$ cat src/rtl/fetch_stage_if.sv
// Instruction-memory request/acknowledge port between the fetch stage and imem.
// One ack per request; rdata is only meaningful in the ack cycle.
interface fetch_stage_if;
  logic        imem_req;
  logic [31:0] imem_addr;
  logic        imem_ack;
  logic [31:0] imem_rdata;

  modport master (
    output imem_req,
    output imem_addr,
    input  imem_ack,
    input  imem_rdata
  );

  modport slave (
    input  imem_req,
    input  imem_addr,
    output imem_ack,
    output imem_rdata
  );
endinterface

$ cat src/rtl/fetch_stage.sv
// MIPS instruction-fetch stage: PC, IF/ID register, one-entry skid buffer and
// a request FSM that tolerates variable memory latency, stalls and redirects.
module fetch_stage #(
  parameter logic [31:0] RESET_PC = 32'h0000_0000
) (
  input  logic          clk,
  input  logic          reset_n,
  input  logic          IF_ID_stall,
  input  logic          pcSrc_ID,
  input  logic [31:0]   pcBranch_ID,
  fetch_stage_if.master imem,
  output logic [31:0]   instr_ID,
  output logic [31:0]   pcPlus4_ID,
  output logic          valid_ID
);

  typedef enum logic [1:0] {
    S_IDLE,
    S_FETCH,
    S_HOLD,
    S_DRAIN
  } state_t;

  localparam logic [31:0] RESET_PC_ALIGNED = RESET_PC & 32'hFFFF_FFFC;

  state_t      state_q, state_d;
  logic [31:0] pc_q, pc_d;
  logic [31:0] drain_addr_q, drain_addr_d;
  logic [31:0] instr_q, instr_d;
  logic [31:0] pc4_q, pc4_d;
  logic        valid_q, valid_d;
  logic [31:0] skid_instr_q, skid_instr_d;
  logic [31:0] skid_pc4_q, skid_pc4_d;
  logic        skid_valid_q, skid_valid_d;

  logic        redirect;
  logic [31:0] target;
  logic [31:0] fetch_addr;

  // A redirect only counts when the branch instruction in ID is real and moving.
  assign redirect   = pcSrc_ID & valid_q & ~IF_ID_stall;
  assign target     = pcBranch_ID & 32'hFFFF_FFFC;
  // While draining, the abandoned request must keep its original address.
  assign fetch_addr = (state_q == S_DRAIN) ? drain_addr_q : pc_q;

  assign imem.imem_req  = (state_q == S_FETCH) || (state_q == S_DRAIN);
  assign imem.imem_addr = fetch_addr;

  assign instr_ID   = instr_q;
  assign pcPlus4_ID = pc4_q;
  assign valid_ID   = valid_q;

  always_comb begin
    state_d      = state_q;
    pc_d         = pc_q;
    drain_addr_d = drain_addr_q;
    instr_d      = instr_q;
    pc4_d        = pc4_q;
    valid_d      = valid_q;
    skid_instr_d = skid_instr_q;
    skid_pc4_d   = skid_pc4_q;
    skid_valid_d = skid_valid_q;

    case (state_q)
      S_IDLE: begin
        state_d = S_FETCH;
      end

      S_FETCH: begin
        if (redirect) begin
          pc_d    = target;
          instr_d = 32'h0;
          pc4_d   = 32'h0;
          valid_d = 1'b0;
          if (!imem.imem_ack) begin
            drain_addr_d = pc_q;
            state_d      = S_DRAIN;
          end
        end else if (imem.imem_ack) begin
          pc_d = pc_q + 32'd4;
          if (!IF_ID_stall) begin
            instr_d = imem.imem_rdata;
            pc4_d   = fetch_addr + 32'd4;
            valid_d = 1'b1;
          end else begin
            skid_instr_d = imem.imem_rdata;
            skid_pc4_d   = fetch_addr + 32'd4;
            skid_valid_d = 1'b1;
            state_d      = S_HOLD;
          end
        end else if (!IF_ID_stall) begin
          instr_d = 32'h0;
          pc4_d   = 32'h0;
          valid_d = 1'b0;
        end
      end

      S_HOLD: begin
        if (redirect) begin
          pc_d         = target;
          instr_d      = 32'h0;
          pc4_d        = 32'h0;
          valid_d      = 1'b0;
          skid_instr_d = 32'h0;
          skid_pc4_d   = 32'h0;
          skid_valid_d = 1'b0;
          state_d      = S_FETCH;
        end else if (!IF_ID_stall) begin
          instr_d      = skid_instr_q;
          pc4_d        = skid_pc4_q;
          valid_d      = skid_valid_q;
          skid_instr_d = 32'h0;
          skid_pc4_d   = 32'h0;
          skid_valid_d = 1'b0;
          state_d      = S_FETCH;
        end
      end

      S_DRAIN: begin
        instr_d = 32'h0;
        pc4_d   = 32'h0;
        valid_d = 1'b0;
        if (imem.imem_ack) begin
          state_d = S_FETCH;
        end
      end

      default: begin
        state_d = S_IDLE;
      end
    endcase
  end

  always_ff @(posedge clk or negedge reset_n) begin
    if (!reset_n) begin
      state_q      <= S_IDLE;
      pc_q         <= RESET_PC_ALIGNED;
      drain_addr_q <= 32'h0;
      instr_q      <= 32'h0;
      pc4_q        <= 32'h0;
      valid_q      <= 1'b0;
      skid_instr_q <= 32'h0;
      skid_pc4_q   <= 32'h0;
      skid_valid_q <= 1'b0;
    end else begin
      state_q      <= state_d;
      pc_q         <= pc_d;
      drain_addr_q <= drain_addr_d;
      instr_q      <= instr_d;
      pc4_q        <= pc4_d;
      valid_q      <= valid_d;
      skid_instr_q <= skid_instr_d;
      skid_pc4_q   <= skid_pc4_d;
      skid_valid_q <= skid_valid_d;
    end
  end

endmodule

$ cat src/flat_wrapper.sv
// flat-port wrapper written by rule: the top's interface ports become plain ports
module fetch_stage_flat 
#(
  parameter logic [31:0] RESET_PC = 32'h0000_0000
)
  (clk, reset_n, IF_ID_stall, pcSrc_ID, pcBranch_ID, instr_ID, pcPlus4_ID, valid_ID, imem_imem_req, imem_imem_addr, imem_imem_ack, imem_imem_rdata);
  fetch_stage_if imem_i ();
  input  logic clk;
  input  logic reset_n;
  input  logic IF_ID_stall;
  input  logic pcSrc_ID;
  input  logic [31:0] pcBranch_ID;
  output logic [31:0] instr_ID;
  output logic [31:0] pcPlus4_ID;
  output logic valid_ID;
  output wire logic [$bits(imem_i.imem_req)-1:0] imem_imem_req;
  output wire logic [$bits(imem_i.imem_addr)-1:0] imem_imem_addr;
  input wire logic [$bits(imem_i.imem_ack)-1:0] imem_imem_ack;
  input wire logic [$bits(imem_i.imem_rdata)-1:0] imem_imem_rdata;
  assign imem_imem_req = imem_i.imem_req;
  assign imem_imem_addr = imem_i.imem_addr;
  assign imem_i.imem_ack = imem_imem_ack;
  assign imem_i.imem_rdata = imem_imem_rdata;
  fetch_stage #(.RESET_PC(RESET_PC)) u_core (.clk(clk), .reset_n(reset_n), .IF_ID_stall(IF_ID_stall), .pcSrc_ID(pcSrc_ID), .pcBranch_ID(pcBranch_ID), .imem(imem_i), .instr_ID(instr_ID), .pcPlus4_ID(pcPlus4_ID), .valid_ID(valid_ID));
endmodule
$ cat config.mk
export PLATFORM = ihp-sg13g2
export DESIGN_NAME = fetch_stage_flat
export DESIGN_NICKNAME = d
export VERILOG_FILES = /design/src/rtl/fetch_stage_if.sv /design/src/rtl/fetch_stage.sv /design/src/flat_wrapper.sv
export SDC_FILE = /design/constraint.sdc
export NUM_CORES = 1
export LEC_CHECK = 0
export BUFFER_PORTS_ARGS = -buffer_cell sg13g2_buf_2
export CORE_MARGIN = 30
export CORE_UTILIZATION = 25
export CTS_BUF_LIST = sg13g2_buf_2
export CTS_CLUSTER_DIAMETER = 30
export DETAILED_ROUTE_END_ITERATION = 12
export GPL_TIMING_DRIVEN = 0
export PLACE_DENSITY = 0.44
export SLEW_MARGIN = 20
export SYNTH_ARGS = -nofsm -noshare
export SYNTH_HDL_FRONTEND = slang
export SYNTH_SLANG_ARGS = --single-unit
$ cat constraint.sdc
create_clock -name clk -period 1.8 [get_ports clk]
set_input_delay 0.36 -clock clk [delete_from_list [all_inputs] [get_ports clk]]
set_output_delay 0.36 -clock clk [all_outputs]
set_load 0.005 [all_outputs]
==> results of run 1 <==
==> cells in the mapped netlist (all sizes together) <==
cell,number,area share (%)
nand3,30,1.6
a21o,11,0.80
dfrbpq,189,53
nor2b,7,0.37
tielo,1,0.042
o21ai,161,8.4
xnor2,9,0.75
nand4,31,1.9
and3,5,0.37
xor2,8,0.67
or2,2,0.10
nor4,10,0.63
a22oi,107,6.7
nor3,10,0.61
and2,17,0.89
or3,2,0.15
a221oi,1,0.084
and4,4,0.33
nand2,120,5.0
inv,68,2.1
buf,111,5.3
a21oi,43,2.2
mux2,53,5.5
nor2,23,0.96
nand3b,3,0.22
nand2b,11,0.57
or4,4,0.33
==> state kept, by name (all words and copies together) (netlist names) <==
signal,cells
u_core.valid_ID,1
u_core.state_q,2
u_core.skid_instr_q,32
u_core.skid_pc4_q,30
u_core.pc_q,30
u_core.drain_addr_q,30
u_core.skid_valid_q,1
u_core.pcPlus4_ID,31
u_core.instr_ID,32
==> final cells by class <==
class / instances / share of cell area, %
clock buffers: 49 / 2.03
flip-flops and latches: 189 / 42.4
inverters: 68 / 1.69
multi-input cells: 672 / 31.9
clock inverters: 3 / 0.0747
plain buffers: 103 / 4.69
repair buffers: 359 / 17.2
tie cells: 2 / 0.0664
==> worst max-delay path: stages (launching register included) <==
cell and delay, ns:
dfrbpq_2 0.21, and2_2 0.12, buf_16 0.09, buf_16 0.07, buf_16 0.07, buf_16 0.07, buf_16 0.07, buf_2 0.09
buf_16 0.08, o21ai_1 0.15, buf_2 0.14
==> cells by family after synthesis <==
kind of cell	share of synthesized area, %
AO/OA/AOI/OAI	18.2
AND/OR/NAND/NOR	14.0
flip-flops	53.3
buffers and inverters	7.43
multiplexers	5.54
XOR/XNOR	1.42
other	0.0418
==> metrics by stage <==
stage	std cells	utilization (%)
final	1445	31.9
after global routing	1445	31.9
after CTS	1421	31.2
after detailed placement	1304	28.5
after global placement	1203	27.5
after floorplan	1042	-
==> routing by layer <==
| layer | up-vias | global-route usage (%) | routed length [um] |
|---|---|---|---|
| Metal5 | - | 0.0428 | 120 |
| Metal1 | 4599 | - | - |
| Metal2 | 4476 | 15.6 | 27200 |
| Metal3 | 192 | 11.6 | 26300 |
| Metal4 | 6 | 0.233 | 1500 |
==> layout by cell type, fill, tap and decap left out, types with 6 or more instances in the layout <==
| cell | netlist | final |
|---|---|---|
| buf_1 | 84 | 174 |
| xnor2_1 | 9 | 9 |
| a21o_1 | 11 | 11 |
| a22oi_1 | 107 | 107 |
| mux2_1 | 53 | 40 |
| buf_8 | 3 | 20 |
| nand2_1 | 120 | 118 |
| a21oi_1 | 43 | 39 |
| mux2_2 | 0 | 13 |
| buf_16 | 0 | 12 |
| buf_2 | 20 | 272 |
| inv_1 | 68 | 71 |
| nor4_2 | 0 | 7 |
| nand3_1 | 30 | 30 |
| nor3_1 | 8 | 7 |
| o21ai_1 | 161 | 161 |
| nand2b_1 | 11 | 10 |
| xor2_1 | 8 | 8 |
| nor2_1 | 23 | 21 |
| and2_1 | 17 | 15 |
| nor2b_1 | 7 | 6 |
| nand4_1 | 31 | 31 |
| dfrbpq_1 | 189 | 187 |
| buf_4 | 4 | 31 |
==> power by group through the flow <==
| stage | logic (W) | clock network (W) | registers, W |
|---|---|---|---|
| 2_1_floorplan | 0.00240 | 0 | 0.00836 |
| 3_3_place_gp | 0.00438 | 0 | 0.00854 |
| 3_5_place_dp | 0.00456 | 0 | 0.00852 |
| 4_1_cts | 0.00539 | 0.00162 | 0.00839 |
| 5_1_grt | 0.00609 | 0.00180 | 0.00851 |
| 6_report | 0.00548 | 0.00159 | 0.00840 |
==> worst paths after layout <==
kind                                      from                 endpoint  slack (ns)  cells past startpoint
min in group asynchronous              reset_n    u_core.skid_pc4_q[15]        0.52                      3
setup / recovery             u_core.state_q[1]       imem_imem_addr[12]       -0.18                     10
hold / removal             imem_imem_rdata[28]  u_core.skid_instr_q[28]         0.1                      3
hold reg to reg            u_core.instr_ID[26]      u_core.instr_ID[26]        0.29                      2
max in group asynchronous              reset_n   u_core.skid_instr_q[7]        0.54                      6
setup reg to reg             u_core.state_q[1]    u_core.pcPlus4_ID[31]       -0.08                     13
==> timing repair <==
item | 4_1_cts | 5_1_grt
endpoints found under the setup margin | 209 | 207
endpoints found under the hold margin | 0 | 2
hold buffers | 0 | 2
gates resized for setup | 146 | 74
pin swaps | 15 | 39
setup buffers | 71 | 39
==> results_dict.tcl, run 1 <==
set metrics [dict create \
    finalHoldViolCount 0 \
    routed_wl_mm 55.1 \
    leakagePower_nw 3030 \
    grt.overflow.total 0 \
    place_hpwl_mm 43.7 \
    vdd_drop_max_mv 23.4 \
    maxCapViolations 0 \
    worstSetupPathType "flip-flop to output pin" \
    worstPathArrival_ns 1.62 \
    setup_ws_ns -0.176 \
    synth_seq_area_share_pct 53.3 \
    critPathMaxFanout 5 \
    cts_tree "built" \
    status "complete, but fails checks" \
    ys_seq_elements 189 \
    die_y_um 324 \
    grt_max_degree 17 \
    drc 0 \
    vias 9273 \
    drv_fanout 1 \
    antenna-diode-count 0 \
    cts_max_level 5 \
    nNetsFinal 1513 \
    violations "max-fanout violations, negative setup slack" \
    drive_gt1_share_pct 25.7 \
    clk_latency_ns 0.46 \
    drt-vias-per-instance 6.42 \
    slew_headroom_pct 89.0 \
    cts_buffers 49 \
    antenna_found_initial 1 \
    hold_slack_ns 0.0970 \
    p_int_w 0.0109 \
    grt_pass1_vias 9774 \
    fin_tns_setup_ns -3.11 \
    start_util_pct 25.3 \
    dieArea_mm2 0.105 \
    min_period_ns 1.98 \
    drt_first_iter_violations 488 \
    cp-start-kind "flip-flop" \
    cts_root_buffer "buf_2" \
    setup_viol 32 \
    fin_crit_sh_pct 110 \
    dr.pass1.iters 5 \
    avgSynthCellArea_um2 16.7 \
    die_w_um 324 \
    clk_pin_slew_ns 0.08 \
    core_area_mm2 0.0686 \
    globalplace.congestion 0.546 \
    rows 69 \
    grtUsageTotal_pct 6.77 \
    port_buffers 161 \
    synth.distinct_cells 31 \
    grt_pass1_wl_mm 77.3 \
    swShare_pct 29.6 \
    post_drt_wl_per_cell_um 38.2 \
    clkPwrFrac_pct 10.3 \
    multiInputGateArea_mm2 0.00697 \
    tightestPinTransition_ns 0.276 \
    post_dp_cell_area_mm2 0.0196 \
    min_path_type "input port to flip-flop" \
    yosys_warnings 1 \
    place_ws_ns -1.18 \
    rsz0062_at_grt "yes" \
    syn_to_final_growth_pct 25.9 \
    syn_area_mm2 0.0174 \
    nFillCells 4603 \
    stdcell_area_mm2 0.0219 \
    drtAntennaViolNets 0 \
    io_pins 167 \
    fmax_ghz 0.506 \
    power_density_mw_per_mm2 708 \
    n_tap_cell 0 \
    clock_path_buffers 3 \
    power_frac_comb_pct 35.4 \
    p_sw_w 0.00458 \
    slew_violations 0 \
    clock_sinks 189 \
    syn_inst 1041 \
    end_kind "output pin" \
    clock_skew_ns 0.0253 \
    finalPower_w 0.0155 \
    seq_area_mm2 0.00926 \
    cp.required_ns 1.44 \
    p_seq_share_pct 54.3 \
]
Note: power is estimated with default switching activity, not from simulation.
==> run 2, diff against run 1 <==
--- a/config.mk
+++ b/config.mk
@@ -12,7 +12,9 @@
 export CTS_CLUSTER_DIAMETER = 30
 export DETAILED_ROUTE_END_ITERATION = 12
 export GPL_TIMING_DRIVEN = 0
+export MAX_ROUTING_LAYER = Metal4
 export PLACE_DENSITY = 0.44
+export SKIP_LAST_GASP = 1
 export SLEW_MARGIN = 20
 export SYNTH_ARGS = -nofsm -noshare
 export SYNTH_HDL_FRONTEND = slang
==> run 2 against run 1 <==
The run still ends with max-fanout violations, negative setup slack unresolved; core utilization is 0.39 points higher; wire length hardly changed; final area is 1.2% higher; non-clock buffer count is 7 higher; via count is 0.44% lower; register-to-register slack better by 0.08 ns; clock-buffer cell count stayed put; largest cell class unchanged; highest routed layer is now Metal4.
==> results_dict.tcl, run 2 (synthesis results as in run 1) <==
set metrics [dict create \
    seq_area_mm2 0.00926 \
    port_buffers 161 \
    syn_to_final_growth_pct 27.4 \
    n_tap_cell 0 \
    cts_max_level 5 \
    min_path_type "input port to flip-flop" \
    place_ws_ns -1.18 \
    final_common_cell "buf_2" \
    cts_buffers 49 \
    power_density_mw_per_mm2 705 \
    die_y_um 324 \
    wl_metal3_mm 26.4 \
    rsz0062_at_grt "yes" \
    grt_use_metal2_pct 15.4 \
    leakagePower_nw 3020 \
    worstSetupPathType "flip-flop to output pin" \
    worstPathArrival_ns 1.62 \
    drt-metal2-wl_mm 27.5 \
    grt_max_degree 17 \
    drc 0 \
    setup_ws_ns -0.182 \
    tightestPinTransition_ns 0.286 \
    end_kind "output pin" \
    rows 69 \
    use_metal3_pct 11.7 \
    use_metal4_pct 0.294 \
    place_hpwl_mm 43.7 \
    nNetsFinal 1520 \
    clock_path_buffers 3 \
    stdcell_area_mm2 0.0221 \
    drt_first_iter_violations 442 \
    fin_crit_sh_pct 110 \
    slew_headroom_pct 88.6 \
    fmax_ghz 0.505 \
    grt.overflow.total 0 \
    final_cell_mix "buf_2, dfrbpq_1, buf_1, o21ai_1, nand2_1" \
    finalHoldViolCount 0 \
    drive_gt1_share_pct 26.1 \
    core_area_mm2 0.0686 \
    clk_latency_ns 0.46 \
    antenna_found_initial 1 \
    min_period_ns 1.98 \
    dr.pass1.iters 5 \
    post_drt_wl_per_cell_um 38.0 \
    maxCapViolations 0 \
    drv_fanout 1 \
    cts_root_buffer "buf_2" \
    status "complete, but fails checks" \
    clock_skew_ns 0.0252 \
    multiInputGateArea_mm2 0.00698 \
    grt_pass1_wl_mm 77.3 \
    routed_wl_mm 55.2 \
    min_path_cells 3 \
    grtUsageTotal_pct 9.34 \
    dieArea_mm2 0.105 \
    nFillCells 4587 \
    clock_sinks 189 \
    place_inst 1304 \
    clk_pin_slew_ns 0.09 \
    drtAntennaViolNets 0 \
    critPathMaxFanout 6 \
    die_w_um 324 \
    start_util_pct 25.3 \
    ff2ff_path_depth 15 \
    cp.required_ns 1.44 \
    metal4_length_mm 1.34 \
    vias 9232 \
    cts_tree "built" \
    setup_viol 24 \
    slew_violations 0 \
    post_dp_cell_area_mm2 0.0196 \
    final_cell_count_no_fill 1453 \
    top_usage_layer "Metal2" \
    globalplace.congestion 0.681 \
    violations "max-fanout violations, negative setup slack" \
    drt-vias-per-instance 6.35 \
    vdd_drop_max_mv 20.7 \
    grt_pass1_vias 9832 \
    io_pins 167 \
    cp-start-kind "flip-flop" \
]
## run 2: what timing repair did
item                                   in CTS  in global routing
endpoints found under the hold margin       0                  1
pin swaps                                  15                 57
setup buffers                              71                 51
hold buffers                                0                  1
gates resized for setup                   145                 93
setup endpoints to repair                 209                206
## run 2: worst paths after layout
path	end	slack, ns	start
worst max-delay path	imem_imem_addr[21]	-0.18	u_core.state_q[0]
worst min-delay path	u_core.skid_instr_q[28]	0.1	imem_imem_rdata[28]
worst max register to register	u_core.pcPlus4_ID[27]	0	u_core.state_q[1]
min in group asynchronous	u_core.pc_q[26]	0.52	reset_n
max in group asynchronous	u_core.skid_instr_q[7]	0.53	reset_n
worst min register to register	u_core.instr_ID[26]	0.29	u_core.instr_ID[26]
## run 2: cell type report
class,instances,share of cell area (%)
clock buffers,49,2.01
multi-input cells,672,31.5
plain buffers,103,4.71
flip-flops and latches,189,41.8
repair buffers,366,18.1
clock inverters,3,0.0738
diodes,1,0.0246
tie cells,2,0.0656
inverters,68,1.67
## run 2: worst max-delay path, stage by stage, from the launching register on
cell and delay (ns):
dfrbpq_2 0.22, and2_2 0.14, buf_16 0.09, buf_16 0.06
buf_16 0.07, buf_2 0.09, buf_16 0.07, buf_16 0.07
buf_8 0.06, mux2_2 0.19, buf_8 0.09
## run 2: through the flow
step	hold WS [ns]	utilization (%)	TNS, ns	total power [W]
finish	0.0973	32.3	-2.85	0.0156
global route	-0.00166	32.3	-9.48	0.0165
CTS	0.0561	31.2	-19.63	0.0154
detailed placement	0.275	28.5	-107.20	0.0131
global placement	0.271	27.5	-242.13	0.0129
floorplan	0.262	-	0	0.0108
## run 2: metal layers
metal,vias up,part of all wire [%]
Metal4,0,2.4
Metal3,172,48
Metal5,-,0
Metal2,4446,50
Metal1,4614,-
## run 2: where the power goes
| part | total, W | switching, W | internal, W |
|---|---|---|---|
| Combinational | 0.00561 | 0.00299 | 0.00262 |
| Clock | 0.00159 | 0.00104 | 0.000548 |
| Sequential | 0.00840 | 0.000587 | 0.00781 |
==> run 3, diff against run 2 <==
--- a/config.mk
+++ b/config.mk
@@ -6,6 +6,7 @@
 export NUM_CORES = 1
 export LEC_CHECK = 0
 export BUFFER_PORTS_ARGS = -buffer_cell sg13g2_buf_2
+export CORE_ASPECT_RATIO = 0.75
 export CORE_MARGIN = 30
 export CORE_UTILIZATION = 25
 export CTS_BUF_LIST = sg13g2_buf_2
==> run 3 against run 2 <==
The run still ends with max-fanout violations, negative setup slack unresolved; global-route usage decreased by 0.21 points; wire length hardly changed; non-clock buffer count rose by 16; clock power about the same; sequential cell count unchanged; core utilization increased by 0.34 points; critical path depth is 2 higher; sequential power is essentially flat; critical path type unchanged; critical endpoint is now imem_imem_addr[27]; largest power group unchanged; highest routed layer unchanged.
==> results_dict.tcl, run 3 (synthesis results as in run 1) <==
set metrics [dict create \
    worstPathArrival_ns 1.78 \
    cp-start-kind "flip-flop" \
    tightestPinTransition_ns 0.339 \
    die_y_um 288 \
    critPathBufInv 10 \
    finalPower_w 0.0155 \
    n_tap_cell 0 \
    clk_pin_slew_ns 0.08 \
    violations "max-fanout violations, negative setup slack" \
    dieArea_mm2 0.105 \
    grt_pass1_wl_mm 77.4 \
    min_path_type "input port to flip-flop" \
    path_common_cell "buf_16" \
    syn_to_final_growth_pct 29.3 \
    cts_tree "built" \
    core_area_mm2 0.0689 \
    drt-vias-per-instance 6.17 \
    critPathMaxFanout 4 \
    drt_first_iter_violations 402 \
    post_drt_wl_per_cell_um 37.6 \
    slew_violations 0 \
    clock_path_buffers 3 \
    slew_headroom_pct 86.5 \
    rsz0062_at_grt "yes" \
    grt.overflow.total 0 \
    grtUsageTotal_pct 9.13 \
    final_cell_mix "buf_2, dfrbpq_1, buf_1, o21ai_1, nand2_1" \
    grt_pass1_vias 9474 \
    place_ws_ns -1.19 \
    start_util_pct 25.2 \
    globalplace.congestion 0.583 \
    cts_buffers 49 \
    power_density_mw_per_mm2 691 \
    drtAntennaViolNets 0 \
    drive_gt1_share_pct 26.7 \
    antenna-diode-count 0 \
    final_common_cell "buf_2" \
    leakagePower_nw 3020 \
    place_hpwl_mm 43.1 \
    vdd_drop_max_mv 8.29 \
    die_w_um 364 \
    min_period_ns 2.14 \
    finalHoldViolCount 0 \
    cts_max_level 5 \
    nNetsFinal 1536 \
    clk_latency_ns 0.46 \
    worstSetupPathType "flip-flop to output pin" \
    cp_cell_sequence "buf_16 > and2_2 > buf_16 > buf_16 > buf_16 > buf_16 > buf_16 > buf_16 > buf_1 > buf_16 > mux2_2 > buf_2" \
    status "complete, but fails checks" \
    cts_root_buffer "buf_2" \
    maxCapViolations 0 \
    routed_wl_mm 55.1 \
    io_pins 167 \
    rows 60 \
    fmax_ghz 0.468 \
    cp_top_family "buffers and inverters" \
    setup_viol 65 \
    end_kind "output pin" \
    fin_crit_sh_pct 119 \
    clock_sinks 189 \
    drc 0 \
    clock_skew_ns 0.0203 \
    dr.pass1.iters 5 \
    grt_max_degree 17 \
    cpMaxStageDelayCell "dfrbpq_2" \
    setup_ws_ns -0.337 \
    cp.required_ns 1.44 \
    antenna_found_initial 0 \
    max_stage_delay_ns 0.23 \
    port_buffers 161 \
    vias 9063 \
    drv_fanout 1 \
]
==> run 3: power by group <==
part,internal (W),switching (W),total (W)
clock,0.000548,0.00105,0.00160
sequential,0.00781,0.000597,0.00841
combinational,0.00259,0.00294,0.00552
==> run 3: routing by layer <==
layer | wire length, um | global-route usage [%] | part of all wire [%]
Metal5 | 0 | - | 0
Metal4 | 901 | 0.0515 | 1.6
Metal3 | 24700 | 11.1 | 45
Metal2 | 29500 | 15.7 | 54
==> run 3: area by class of cell <==
| type | count | area (um^2) |
|---|---|---|
| clock inverter | 3 | 16.3 |
| tie | 2 | 14.5 |
| timing repair buffer | 383 | 4270 |
| multi-input combinational | 672 | 7010 |
| inverter | 68 | 370 |
| buffer | 102 | 1090 |
| fill | 4642 | 46400 |
| clock buffer | 49 | 445 |
| sequential | 189 | 9260 |
==> run 3: what timing repair did <==
action / in CTS / in global routing
setup endpoints to repair: 201 / 170
pin swaps: 24 / 58
gates resized for setup: 135 / 106
hold buffers: 0 / 20
setup buffers: 88 / 43
hold endpoints to repair: 0 / 20
==> run 3: tightest hold or removal path, delay by kind of cell <==
family,cells,cell delay (ns)
buffers and inverters,2,0.09
AOI/OAI and AO/OA,1,0.07
==> run 3: path summary, 6_finish.rpt <==
kind                                startpoint                       to  slack, ns  depth (start not counted)
setup / recovery             u_core.state_q[1]       imem_imem_addr[27]      -0.34                         12
hold / removal             imem_imem_rdata[17]  u_core.skid_instr_q[17]        0.1                          3
setup reg to reg             u_core.state_q[1]    u_core.pcPlus4_ID[25]      -0.21                         17
hold reg to reg             u_core.instr_ID[6]       u_core.instr_ID[6]       0.29                          2
max in group asynchronous              reset_n    u_core.pcPlus4_ID[18]       0.40                          6
min in group asynchronous              reset_n  u_core.skid_instr_q[27]       0.55                          3
==> run 3: per-stage QoR <==
stage,cells,cell area (um^2),utilization (%),TNS (ns),hold slack [ns]
5_1_grt,1468,22500,32.6,-18.14,0.00137
6_report,1468,22500,32.6,-9.76,0.0987
3_3_place_gp,1203,18800,27.3,-253.75,0.273
4_1_cts,1428,21400,31.0,-13.34,0.0480
2_1_floorplan,1042,17400,-,0,0.262
3_5_place_dp,1304,19600,28.4,-108.88,0.276
